## config.mk

```make
export PLATFORM = asap7
export DESIGN_NAME = fifo_param
export DESIGN_NICKNAME = d
export VERILOG_FILES = /design/src/rtl/fifo_param.sv
export SDC_FILE = /design/constraint.sdc
export NUM_CORES = 1
export LEC_CHECK = 0
export ABC_AREA = 1
export BUFFER_PORTS_ARGS = -buffer_cell BUFx2_ASAP7_75t_R
export CAP_MARGIN = 20
export CORE_UTILIZATION = 55
export CORNER = TC
export DETAILED_ROUTE_END_ITERATION = 7
export GPL_ROUTABILITY_DRIVEN = 1
export GPL_TIMING_DRIVEN = 0
export PLACE_DENSITY = 0.77
export SLEW_MARGIN = 20
export SYNTH_ARGS = -nofsm -noshare
export SYNTH_HDL_FRONTEND = slang
export SYNTH_SLANG_ARGS = --single-unit
```

## constraint.sdc

```tcl
# times in ps, capacitances in fF
create_clock -name clk -period 265 [get_ports clk]
set_input_delay 53 -clock clk [delete_from_list [all_inputs] [get_ports clk]]
set_output_delay 53 -clock clk [all_outputs]
set_load 10 [all_outputs]
```

## src/rtl/fifo_param.sv

```systemverilog
// Synchronous single-clock FIFO with parametrised width and depth.
// Registered read data with a one-cycle valid strobe, run-time programmable
// almost_full/almost_empty thresholds, occupancy count and one-cycle error
// pulses for rejected requests. A write is accepted at full if a read is
// accepted in the same cycle. A read at empty is always rejected; there is
// no write-to-read bypass.
// Optional feature: define FIFO_WATERMARK_EN to add Fifo_peak, the highest
// occupancy seen since reset.
module fifo_param #(
  parameter int unsigned BITNUMBER = 8,
  parameter int unsigned LENGTH    = 8,
  parameter int unsigned PTRWIDTH  = 3
) (
  input  logic                 clk,
  input  logic                 reset,
  input  logic                 Fifo_wr,
  input  logic                 Fifo_rd,
  input  logic [BITNUMBER-1:0] Fifo_Data_in,
  input  logic [PTRWIDTH:0]    umbral_alto,
  input  logic [PTRWIDTH:0]    umbral_bajo,
  output logic [BITNUMBER-1:0] Fifo_Data_out,
  output logic                 Fifo_valid,
  output logic                 Fifo_full,
  output logic                 Fifo_empty,
  output logic                 almost_full,
  output logic                 almost_empty,
  output logic                 Fifo_wr_error,
  output logic                 Fifo_rd_error,
`ifdef FIFO_WATERMARK_EN
  output logic [PTRWIDTH:0]    Fifo_peak,
`endif
  output logic [PTRWIDTH:0]    Fifo_count
);

  localparam int unsigned CntW = PTRWIDTH + 1;

  // Storage; deliberately not cleared by reset.
  logic [BITNUMBER-1:0] mem_q [LENGTH];

  logic [PTRWIDTH-1:0]  wr_ptr_q, wr_ptr_d;
  logic [PTRWIDTH-1:0]  rd_ptr_q, rd_ptr_d;
  logic [CntW-1:0]      count_q, count_d;
  logic [BITNUMBER-1:0] data_out_q, data_out_d;
  logic                 valid_q;
  logic                 wr_err_q;
  logic                 rd_err_q;

  logic                 full;
  logic                 empty;
  logic                 rd_ok;
  logic                 wr_ok;

  // Status decode from the registered count and the accept rules.
  always_comb begin
    empty = (count_q == '0);
    full  = (count_q == CntW'(LENGTH));
    rd_ok = Fifo_rd & ~empty;
    // At full, a same-cycle read frees the slot the write lands in.
    wr_ok = Fifo_wr & (~full | rd_ok);
  end

  // Next-state for pointers, occupancy and read data.
  always_comb begin
    wr_ptr_d   = wr_ptr_q;
    rd_ptr_d   = rd_ptr_q;
    count_d    = count_q;
    data_out_d = data_out_q;

    // Pointers wrap naturally because LENGTH == 2**PTRWIDTH.
    if (wr_ok) begin
      wr_ptr_d = wr_ptr_q + PTRWIDTH'(1);
    end
    if (rd_ok) begin
      rd_ptr_d   = rd_ptr_q + PTRWIDTH'(1);
      data_out_d = mem_q[rd_ptr_q];
    end

    case ({wr_ok, rd_ok})
      2'b10:   count_d = count_q + CntW'(1);
      2'b01:   count_d = count_q - CntW'(1);
      default: count_d = count_q;
    endcase
  end

  // Memory write port; requests seen during reset are dropped.
  always_ff @(posedge clk) begin
    if (!reset && wr_ok) begin
      mem_q[wr_ptr_q] <= Fifo_Data_in;
    end
  end

  // Control state, read data and one-cycle strobes.
  always_ff @(posedge clk) begin
    if (reset) begin
      wr_ptr_q   <= '0;
      rd_ptr_q   <= '0;
      count_q    <= '0;
      data_out_q <= '0;
      valid_q    <= 1'b0;
      wr_err_q   <= 1'b0;
      rd_err_q   <= 1'b0;
    end else begin
      wr_ptr_q   <= wr_ptr_d;
      rd_ptr_q   <= rd_ptr_d;
      count_q    <= count_d;
      data_out_q <= data_out_d;
      valid_q    <= rd_ok;
      wr_err_q   <= Fifo_wr & ~wr_ok;
      rd_err_q   <= Fifo_rd & empty;
    end
  end

`ifdef FIFO_WATERMARK_EN
  logic [CntW-1:0] peak_q, peak_d;

  // Track the highest occupancy; compared against the count being loaded.
  always_comb begin
    peak_d = (count_d > peak_q) ? count_d : peak_q;
  end

  // Peak register, cleared with the rest of the FIFO state.
  always_ff @(posedge clk) begin
    if (reset) begin
      peak_q <= '0;
    end else begin
      peak_q <= peak_d;
    end
  end

  assign Fifo_peak = peak_q;
`endif

  // Outputs; threshold flags follow the threshold inputs combinationally.
  assign Fifo_Data_out = data_out_q;
  assign Fifo_valid    = valid_q;
  assign Fifo_wr_error = wr_err_q;
  assign Fifo_rd_error = rd_err_q;
  assign Fifo_count    = count_q;
  assign Fifo_full     = full;
  assign Fifo_empty    = empty;
  // Unsigned compares: umbral_alto == 0 and umbral_bajo >= LENGTH saturate to 1.
  assign almost_full   = (count_q >= umbral_alto);
  assign almost_empty  = (count_q <= umbral_bajo);

endmodule

```

* Word-level counts from Yosys, hierarchy flattened *
Memories as Yosys holds them, arrays and structs flattened. A register that Yosys moved wholly into a read port is not among the register bits.
Cells that the tools add are included.

storage, ports and cells
  register bits = 13
  memory bits (writable) = 64
  input port bits = 20
  memories = 1

cells by class
  $add $sub $neg = 4
  magnitude comparators = 2
  equal/unequal tests = 3
  multiplexer cells = 3
  bitwise logic cells = 8
  reduce and logical (&&, ||, !) cells = 4

memory list
  name   words  width  read ports  clocked after Yosys merged registers in  wr ports  line  RTL
  mem_q  8      8      1           1                                        1         38    logic [BITNUMBER-1:0] mem_q [LENGTH];

operators with widths
  cell                                              count
  one-hot mux 4 bit (2 select lines)                1
  adder 3 x 1 -> 3 bit, second input constant       2
  adder 4 x 1 -> 4 bit, second input constant       1
  AND 1 bit                                         4
  == test 4 bit, second input constant              1
  >= comparator 4 bit                               1
  <= comparator 4 bit                               1
  zero test 4 bit                                   1
  subtractor 4 x 1 -> 4 bit, second input constant  1
  inverter 1 bit                                    3
  == test 2 x 1 -> 1 bit, second input constant     1
  == test 2 bit, second input constant              1
  2-to-1 mux 1 bit                                  2
  nonzero test 2 bit                                1
  logical AND 1 bit                                 1
  zero test 1 bit                                   1
  bitwise OR 1 bit                                  1

* Depth between registers and ports, before layout *
Gate-level depths: netlist (run 1).

  word-level depth = 8
  depth in mapped cells = 10
  depth with buffers taken out = 9

* Least setup slack after synthesis (run 1) *
Ideal clock, no wire load.

  kind = reg2reg
  start = register count_q[3] (netlist: Fifo_count[3])
  end = memory mem_q[5][7]
  library setup time = 20.6 ps
  data arrival time = 313.6 ps
  path slack = -69.2 ps
  stages on the path, launching flop included = 11
  path buffers = 1
  clock period less this slack = 334.2 ps
  path through = DFFHQNx1 INVx3 NAND2x2 NOR2x2 AOI21x1 NAND2x2 NOR2x2 INVx4 BUFx4f OAI21x1 NAND2x1

on the way
  elaborated cells between the ends (all ways) = 10
  those cells by class = eq/ne: 1; mux: 2; bitwise: 5; reduce/logical: 2

RTL lines
  item                                    line  RTL
  start, declared                         42    logic [CntW-1:0] count_q, count_d;
  start signal, assigned                  105   count_q <= count_d;
  == test 4 bit                           56    full = (count_q == CntW'(LENGTH));
  net Fifo_full                           23    output logic Fifo_full,
  inverter 1 bit                          59    wr_ok = Fifo_wr & (~full | rd_ok);
  bitwise OR 1 bit                        59
  AND 1 bit                               59
  logical AND 1 bit                       87    if (!reset && wr_ok) begin
  2-to-1 mux 1 bit                        87
  2-to-1 mux 1 bit (implied by the code)  88    mem_q[wr_ptr_q] <= Fifo_Data_in;
  end, declared                           38

The timed path passes the listed nets, and every way through them passes these cells.

* Worst setup path after layout (run 1) *
  start = register count_q[1] (netlist: Fifo_count[1])
  end = output almost_empty

on the way
  cells in the longest elaborated chain, start to end = 1

ends and longest elaborated chain
  item                 line  RTL
  <= comparator 4 bit  143   assign almost_empty = (count_q <= umbral_bajo);
  end, declared        26    output logic almost_empty,

No other way between the ends.

==> flow_metrics.tcl, run 1 <==
set metrics [dict create \
    worstSetupStartpoint "Fifo_count[1]" \
    synth_area_sq_um 75.45 \
    core_area_sq_um 135.4 \
    crit_type "flip-flop to output port" \
    final_common_cell "NAND2x1" \
    syn-num-nets 628 \
    drv_slew 0 \
    die_area_sq_um 188.0 \
    holdBufCountCts 0 \
    slowest_delay_ps 72 \
    synth_top_area_share 0.3285 \
    route.m4.wl_um 130 \
    finish.utilization 0.6761 \
    fp.dieW_um 13.71 \
    avgSynthCellArea_sq_um 0.1243 \
    r2r_slack_ps -34 \
    worstPathArrival_ps 247 \
    skew_ps 4.085 \
    fin_hold_ws_ps 7.631 \
    crit_path_start_kind "flip-flop" \
    worst_slew_pin_slew_ps 110.3 \
    grt_pass1_wl_mm 2.534 \
    routed-wl-m3_um 872 \
    synth.area.top_cells "DFFHQNx1, NAND3x1, OAI21x1" \
    irDropWorstVdd_v 0.009439 \
    clock_latency_ps 66 \
    wl_m2_um 631 \
    leakagePower_nw 86.13 \
    cts_tree "built" \
    reg2regPathDepth 10 \
    final_hold_viol_count 0 \
    max_slew_margin 0.6555 \
    drv_cap 0 \
    clockBufferDepth 2 \
    clock-sinks 85 \
    top_layer "M5" \
    status "finished, violations left" \
    cts_root_buf "BUFx4" \
    period_share 1.131 \
    drcViolationCount 0 \
    worstPathRequired_ps 212 \
    dpl.hpwl_mm 1.067 \
    num_io_pins 39 \
    placed_cell_area_sq_um 80.88 \
    regArea_sq_um 24.82 \
    crit_end "almost_empty" \
    grt-ovfl-total 0 \
    grt_max_degree 14 \
    routabilityCongestion 0.5629 \
    cts_buffers 9 \
    syn_inst 607 \
    htree_levels 3 \
    setup_violations 74 \
    fmax_mhz 3336 \
    holdCritPathClass "input pin to flip-flop" \
    area_growth_pct 21.35 \
    multiInputGateArea_sq_um 44.31 \
    violations "negative setup slack" \
    power_density_nw_per_um2 20030 \
    ant_nets 0 \
    die_y_um 13.71 \
    yosys_register_bits 85 \
    wl_per_cell_um 2.149 \
    r2r_end "Fifo_count[2]" \
    drt_iter0_markers 101 \
    nets 704 \
    via_count 5303 \
    critPathMaxFanout 5 \
    fin_area_sq_um 91.56 \
    place.port_buffers 29 \
    cp_slowest_cell "DFFHQNx2" \
    grt_usage 0.1074 \
    fin_crit_ps 299.7 \
    num_antenna_cells 0 \
    drt_pass1_iterations 4 \
    final_cell_mix "NAND2x1, INVx1, OAI21x1, DFFHQNx1, NAND3x1" \
    worst_slack_ps -34.72 \
    num_rows 43 \
    critPathCaptureType "output port" \
    synth_top_area_cell "DFFHQNx1" \
    first_global_vias 4878 \
    rsz0062_at_grt "true" \
    drive_above_1_share 0.2776 \
    ys_warn_count 1 \
    fill_cells 656 \
    start_util 0.5572 \
    synth.distinct_cells 31 \
    routed_via_density 6.851 \
    ys_seq_area_frac 0.3285 \
    clk_pin_slew_worst_paths_ps 25 \
    routed_wl_mm 1.663 \
    worstPathCellList "OA22x2 -> AO221x1 -> AO21x1 -> BUFx6f" \
    timing.rr.start "Fifo_count[1]" \
    pre_cts_ws_ps -55.15 \
]
==> registers in the layout (all words and copies together) (netlist names) <==
name	cells
Fifo_Data_out	8
Fifo_rd_error	1
Fifo_wr_error	1
Fifo_count	4
Fifo_valid	1
mem_q	64
rd_ptr_q	3
wr_ptr_q	3
==> kinds of logic after synthesis <==
group / share of synthesized area
adders and majority gates: 0.002705
xor gates and xnor gates: 0.006377
buffers and inverters: 0.1119
AOI/OAI and AO/OA: 0.2444
DFF: 0.3285
and+or+nand+nor: 0.3061
==> worst min-delay path by stage <==
stage	from	to	slack [ps]	cells past startpoint
6_report	Fifo_rd	Fifo_rd_error	8	2
5_1_grt	Fifo_rd	Fifo_rd_error	4	2
2_1_floorplan	Fifo_rd	Fifo_rd_error	56	1
3_5_place_dp	mem_q[7][5]	mem_q[7][5]	62	3
4_1_cts	Fifo_rd	Fifo_rd_error	4	2
3_3_place_gp	mem_q[7][2]	mem_q[7][2]	61	3
==> power by group <==
group | switching [W] | internal [W] | leakage [nW] | total (W)
Clock | 0.000135 | 0.000140 | 2.65 | 0.000275
Sequential | 0.0000344 | 0.000532 | 19.1 | 0.000566
Combinational | 0.000596 | 0.000397 | 64.3 | 0.000993
==> routing by layer <==
metal,GRT usage,vias to the layer above
M1,-,2069
M2,0.2490,2932
M3,0.2247,267
M4,0.01894,35
M5,0.02629,0
M6,0,0
M7,0,-
==> area by class of cell <==
class	count	area share
buffer	47	0.06131
multi-input combinational	377	0.4839
inverter	97	0.04984
timing repair buffer	66	0.08408
clock buffer	15	0.02166
clock inverter	1	0.0007962
tap	86	0.02739
sequential	85	0.2710
==> cell usage after synthesis <==
master    instances
BUFx4f            6
AO21x1           35
NAND2x1         113
AOI21x1          28
INVx1            95
BUFx6f            4
OA21x2           10
BUFx2            34
NAND2x2           3
AOI221x1          1
INVx4             1
NOR2x1           12
INVx3             1
OAI21x1          85
OA22x2            3
OR3x1             1
AND2x2            6
DFFHQNx1         85
AO22x1            1
AND3x1            4
XOR2x2            3
AND4x1            1
BUFx4             1
AO221x1           1
OAI22x1           1
FAx1              1
BUFx3             3
NOR2x2            2
OA211x2           1
NAND3x1          64
OR4x1             1
==> stage by stage <==
step	TNS, ps	total power [W]	std cells
4_1_cts	-1481	0.001760	768
2_1_floorplan	-3739	0.001278	607
5_1_grt	-2673	0.001884	774
3_3_place_gp	-2179	0.001376	722
6_report	-1860	0.001834	774
3_5_place_dp	-2470	0.001385	722
==> worst max-delay path: cells and delay by family (launching register included) <==
family / cells / cell delay (ps)
AO/OA/AOI/OAI: 3 / 85
flip-flops: 1 / 72
buffers and inverters: 1 / 24
==> what timing repair did <==
action | 4_1_cts | 5_1_grt
pin swaps | 55 | 19
endpoints found under the setup margin | 83 | 86
resized for setup | 90 | 30
setup buffers | 20 | 8
cloned | 10 | 1
(Power assumes the default switching activity.)
==> run 2: changes to the inputs <==
REMOVE_ABC_BUFFERS = 1   (was not set)
==> flow_metrics.tcl, run 2 (same netlist as run 1, synthesis figures left out) <==
set metrics [dict create \
    status "finished, violations left" \
    violations "negative setup slack" \
    nets 706 \
    intPower_w 0.001121 \
    grt_usage 0.1051 \
    tns_ps -1960 \
    timing.rr.start "Fifo_count[1]" \
    fmax_mhz 3252 \
    r2r_slack_ps -36 \
    regMostFlops "mem_q" \
    hold_start "Fifo_rd" \
    routed-wl-m3_um 919 \
    num_antenna_cells 0 \
    stdcell_count 776 \
    worst_slew_pin_slew_ps 132.4 \
    fin_hold_ws_ps 6.234 \
    worstPathRequired_ps 212 \
    wl_per_cell_um 2.173 \
    ant_nets 0 \
    min_delay_path_depth 2 \
    critPathMaxFanout 5 \
    drt_iter0_markers 85 \
    drive_above_1_share 0.3362 \
    route.m4.wl_um 158 \
    routed_via_density 6.988 \
    crit_type "flip-flop to output port" \
    final_common_cell "NAND2x1" \
    critPathCaptureType "output port" \
    clock_latency_ps 65 \
    fin_crit_ps 307.5 \
    p_sw_w 0.0008051 \
    period_share 1.160 \
    place.port_buffers 38 \
    area_growth_pct 29.53 \
    die_area_sq_um 188.0 \
    rsz0062_at_grt "true" \
    dpl.hpwl_um 899.5 \
    dp.cells 692 \
    worstPathArrival_ps 254 \
    final_hold_viol_count 0 \
    htree_levels 3 \
    worst_slack_ps -42.47 \
    final_cell_mix "NAND2x1, OAI21x1, INVx1, DFFHQNx1, NAND3x2" \
    routabilityCongestion 0.5256 \
    largest_reg_flops 64 \
    drcViolationCount 0 \
    die_y_um 13.71 \
    wl_m2_um 568 \
    leakagePower_nw 94.94 \
    irDropWorstVdd_v 0.006636 \
    grt_pass1_wl_mm 2.542 \
    reg2regPathDepth 11 \
    drv_cap 0 \
    combPwrFrac 0.564 \
    r2r_end "mem_q[3][7]" \
    drv_slew 0 \
    clk_pin_slew_worst_paths_ps 26 \
    p_seq_frac 0.302 \
    grt-ovfl-total 0 \
    p_sw_frac 0.4179 \
    holdBufCountCts 0 \
    skew_ps 4.852 \
    start_util 0.5572 \
    cts_buffers 9 \
    drt_pass1_iterations 3 \
    cts_tree "built" \
    num_rows 43 \
    power_w 0.001927 \
    routed_wl_mm 1.686 \
    via_count 5423 \
    min_to "Fifo_rd_error" \
    crit_path_start_kind "flip-flop" \
    pre_cts_ws_ps -198.9 \
    cts_root_buf "BUFx4" \
    holdCritPathClass "input pin to flip-flop" \
    core_area_sq_um 135.4 \
    fp.dieW_um 13.71 \
    power_density_nw_per_um2 19710 \
    clkPwrFrac 0.134 \
    grt_max_degree 22 \
    max_slew_margin 0.5862 \
    num_io_pins 39 \
    first_global_vias 5122 \
    setup_violations 77 \
    clock-sinks 85 \
    clockBufferDepth 2 \
]
run 2: metrics by stage:
step / utilization / instance area, sq um
after floorplan: - / 71.33
after global placement: 0.5657 / 76.60
after detailed placement: 0.5777 / 78.24
after CTS: 0.6736 / 91.21
after global routing: 0.7217 / 97.73
final: 0.7217 / 97.73
run 2: cell type report:
cell class	count	area [sq um]
repair buffers	110	14.80
flip-flops and latches	85	24.89
well taps	86	2.508
multi-input cells	378	48.27
inverters	97	4.899
repair inverters	4	0.4811
clock inverters	2	0.1458
fillers	527	37.69
clock buffers	14	1.735
run 2: power by group through the flow:
stage,clock network [W],logic (W),registers (W)
floorplan,0,0.000609,0.000621
global placement,0,0.000703,0.000634
detailed placement,0,0.000753,0.000620
CTS,0.000256,0.000941,0.000580
global route,0.000268,0.00112,0.000586
finish,0.000258,0.00109,0.000582
run 2: how the worst max path moves through the flow:
stage	startpoint	to
after floorplan	rd_ptr_q[0]	Fifo_Data_out[0]
after CTS	Fifo_count[0]	almost_full
after detailed placement	Fifo_count[2]	mem_q[3][1]
after global placement	rd_ptr_q[0]	Fifo_Data_out[0]
after global routing	Fifo_count[0]	almost_full
final	Fifo_count[0]	almost_full
run 2: critical path, stage by stage, from the launching register on:
cell and delay (ps):
DFFHQNx2 75, OA211x2 45, OA22x2 27, OAI22x1 16
BUFx6f 26
run 2: repair_timing:
item | 4_1_cts | 5_1_grt
pin swaps | 33 | 52
setup buffers | 49 | 16
endpoints found under the setup margin | 87 | 87
hold endpoints to repair | 0 | 0
gates cloned | 3 | 3
resized for setup | 113 | 66
run 2: layer usage:
layer / vias to the layer above / GRT usage / share of wire
M1: 2053 / - / -
M2: 2994 / 0.2338 / 0.34
M3: 338 / 0.2295 / 0.55
M4: 38 / 0.01582 / 0.094
M5: 0 / 0.02694 / 0.024
M6: 0 / 0 / 0
M7: - / 0 / 0
==> run 3: changes to the inputs <==
BUFFER_PORTS_ARGS = not set   (was -buffer_cell BUFx2_ASAP7_75t_R)
CORE_UTILIZATION = 58   (was 55)
DONT_BUFFER_PORTS = 1   (was not set)
PLACE_DENSITY = 0.78   (was 0.77)
==> flow_metrics.tcl, run 3 (same netlist as run 1, synthesis figures left out) <==
set metrics [dict create \
    num_antenna_cells 0 \
    routed_wl_mm 1.546 \
    start_util 0.6010 \
    worst_slack_ps -55.78 \
    timing.rr.start "Fifo_count[3]" \
    die_y_um 13.41 \
    die_area_sq_um 179.7 \
    r2r_slack_ps -56 \
    worstSetupStartpoint "Fifo_count[3]" \
    grt-ovfl-total 0 \
    core_area_sq_um 125.5 \
    fmax_mhz 3117 \
    fp.dieW_um 13.41 \
    cts_root_buf "BUFx4" \
    clockBufferDepth 2 \
    grt_max_degree 23 \
    violations "negative setup slack" \
    drv_slew 0 \
    final_cell_mix "NAND2x1, OAI21x1, INVx1, DFFHQNx1, NAND3x1" \
    ant_nets 0 \
    drv_cap 0 \
    fin_area_sq_um 89.75 \
    clock-sinks 85 \
    drcViolationCount 0 \
    final_hold_viol_count 0 \
    rsz0062_at_grt "true" \
    dpl.hpwl_um 881.1 \
    period_share 1.210 \
    drt_iter0_markers 60 \
    clock_latency_ps 65 \
    crit_end "mem_q[0][4]" \
    routed_via_density 6.991 \
    place.port_buffers 0 \
    grt_pass1_wl_mm 2.426 \
    finish.utilization 0.7150 \
    nets 672 \
    max_slew_margin 0.5263 \
    r2r_end "mem_q[0][4]" \
    setup_violations 74 \
    wl_per_cell_um 2.095 \
    power_w 0.001731 \
    routabilityCongestion 0.5157 \
    status "finished, violations left" \
    irDropWorstVdd_v 0.005496 \
    cts_tree "built" \
    fin_crit_ps 320.8 \
    first_global_vias 4675 \
    holdCritPathClass "input pin to flip-flop" \
    area_growth_pct 18.96 \
    worst_slew_pin_slew_ps 151.6 \
    worstPathRequired_ps 316 \
    htree_levels 3 \
    skew_ps 4.155 \
    cts_buffers 9 \
    leakagePower_nw 81.71 \
    reg2regPathDepth 11 \
    power_density_nw_per_um2 19280 \
    crit_type "flip-flop to flip-flop" \
    num_io_pins 39 \
    placed_cell_area_sq_um 75.52 \
    dp.cells 652 \
    regMostFlops "mem_q" \
    critPathMaxFanout 7 \
    via_count 5159 \
    critPathCaptureType "flip-flop" \
    grt_usage 0.1077 \
    final_common_cell "NAND2x1" \
    num_rows 41 \
    largest_reg_flops 64 \
    clk_pin_slew_worst_paths_ps 25 \
    drt_pass1_iterations 3 \
    drive_above_1_share 0.2668 \
    stdcell_count 738 \
    crit_path_start_kind "flip-flop" \
    worstPathArrival_ps 372 \
]
[run 3: cell types whose count changed in the layout (fill, tap and decap cells not counted), moves of 2 or more]
| cell | previous run | this run |
|---|---|---|
| INVx3 | 7 | 5 |
| BUFx12f | 21 | 10 |
| NAND2x2 | 11 | 8 |
| NAND2x1 | 105 | 109 |
| BUFx2 | 33 | 17 |
| BUFx6f | 28 | 23 |
| INVx8 | 3 | 5 |
| BUFx3 | 28 | 24 |
| NAND3x1 | 27 | 45 |
| NAND3x2 | 37 | 19 |
[run 3: worst min-delay path by stage]
| stage | from | endpoint | slack, ps | cells after the start |
|---|---|---|---|---|
| detailed placement | reset | Fifo_count[2] | 49 | 1 |
| finish | Fifo_rd | Fifo_rd_error | 4 | 2 |
| global route | Fifo_rd | Fifo_rd_error | -0.4 | 2 |
| CTS | reset | Fifo_count[2] | -24 | 1 |
| floorplan | reset | Fifo_Data_out[0] | 48 | 1 |
| global placement | reset | Fifo_count[2] | 49 | 1 |
[run 3: stage by stage]
stage          hold slack (ps)  setup WS, ps  setup TNS, ps
3_5_place_dp             49.45        -238.8         -13060
4_1_cts                 -24.47        -52.51          -3303
3_3_place_gp             49.48        -319.8         -18216
5_1_grt                -0.4115        -64.56          -4188
2_1_floorplan            47.71        -212.2         -13752
6_report                 3.732        -55.78          -3460
[run 3: power breakdown]
part | total [W] | internal [W] | switching [W]
registers | 0.000578 | 0.000534 | 0.0000438
clock network | 0.000227 | 0.000100 | 0.000127
logic | 0.000926 | 0.000349 | 0.000577
total | 0.00173 | 0.000983 | 0.000748
[run 3: timing repair]
item	CTS	global route
pin swaps	37	40
hold buffers	12	1
setup buffers	33	14
hold endpoints to repair	79	12
gates cloned	11	1
setup endpoints to repair	89	81
resized for setup	101	19
[run 3: layer usage]
metal / routed length, um / up-vias / GRT usage
M7: 0 / - / 0
M6: 0 / 0 / 0
M5: 38 / 0 / 0.03097
M4: 151 / 35 / 0.02296
M3: 806 / 283 / 0.2267
M2: 549 / 2843 / 0.2414
M1: - / 1998 / -
[run 3: cell type report]
| type | count | area, sq um |
|---|---|---|
| fillers | 577 | 35.78 |
| inverters | 97 | 4.782 |
| repair buffers | 74 | 9.754 |
| flip-flops and latches | 85 | 24.89 |
| well taps | 82 | 2.391 |
| clock buffers | 15 | 1.531 |
| repair inverters | 5 | 0.6124 |
| multi-input cells | 379 | 45.72 |
| clock inverters | 1 | 0.07290 |
[run 3: critical path: stages, from the launching register on]
cell and delay (ps):
DFFHQNx2 69, INVx5 22, NAND2x2 17, NOR2x2 28
AOI21x1 26, BUFx3 24, AND3x4 30, BUFx12f 19
BUFx12f 17, BUFx12f 20, NAND3x2 10, NAND2x1 16
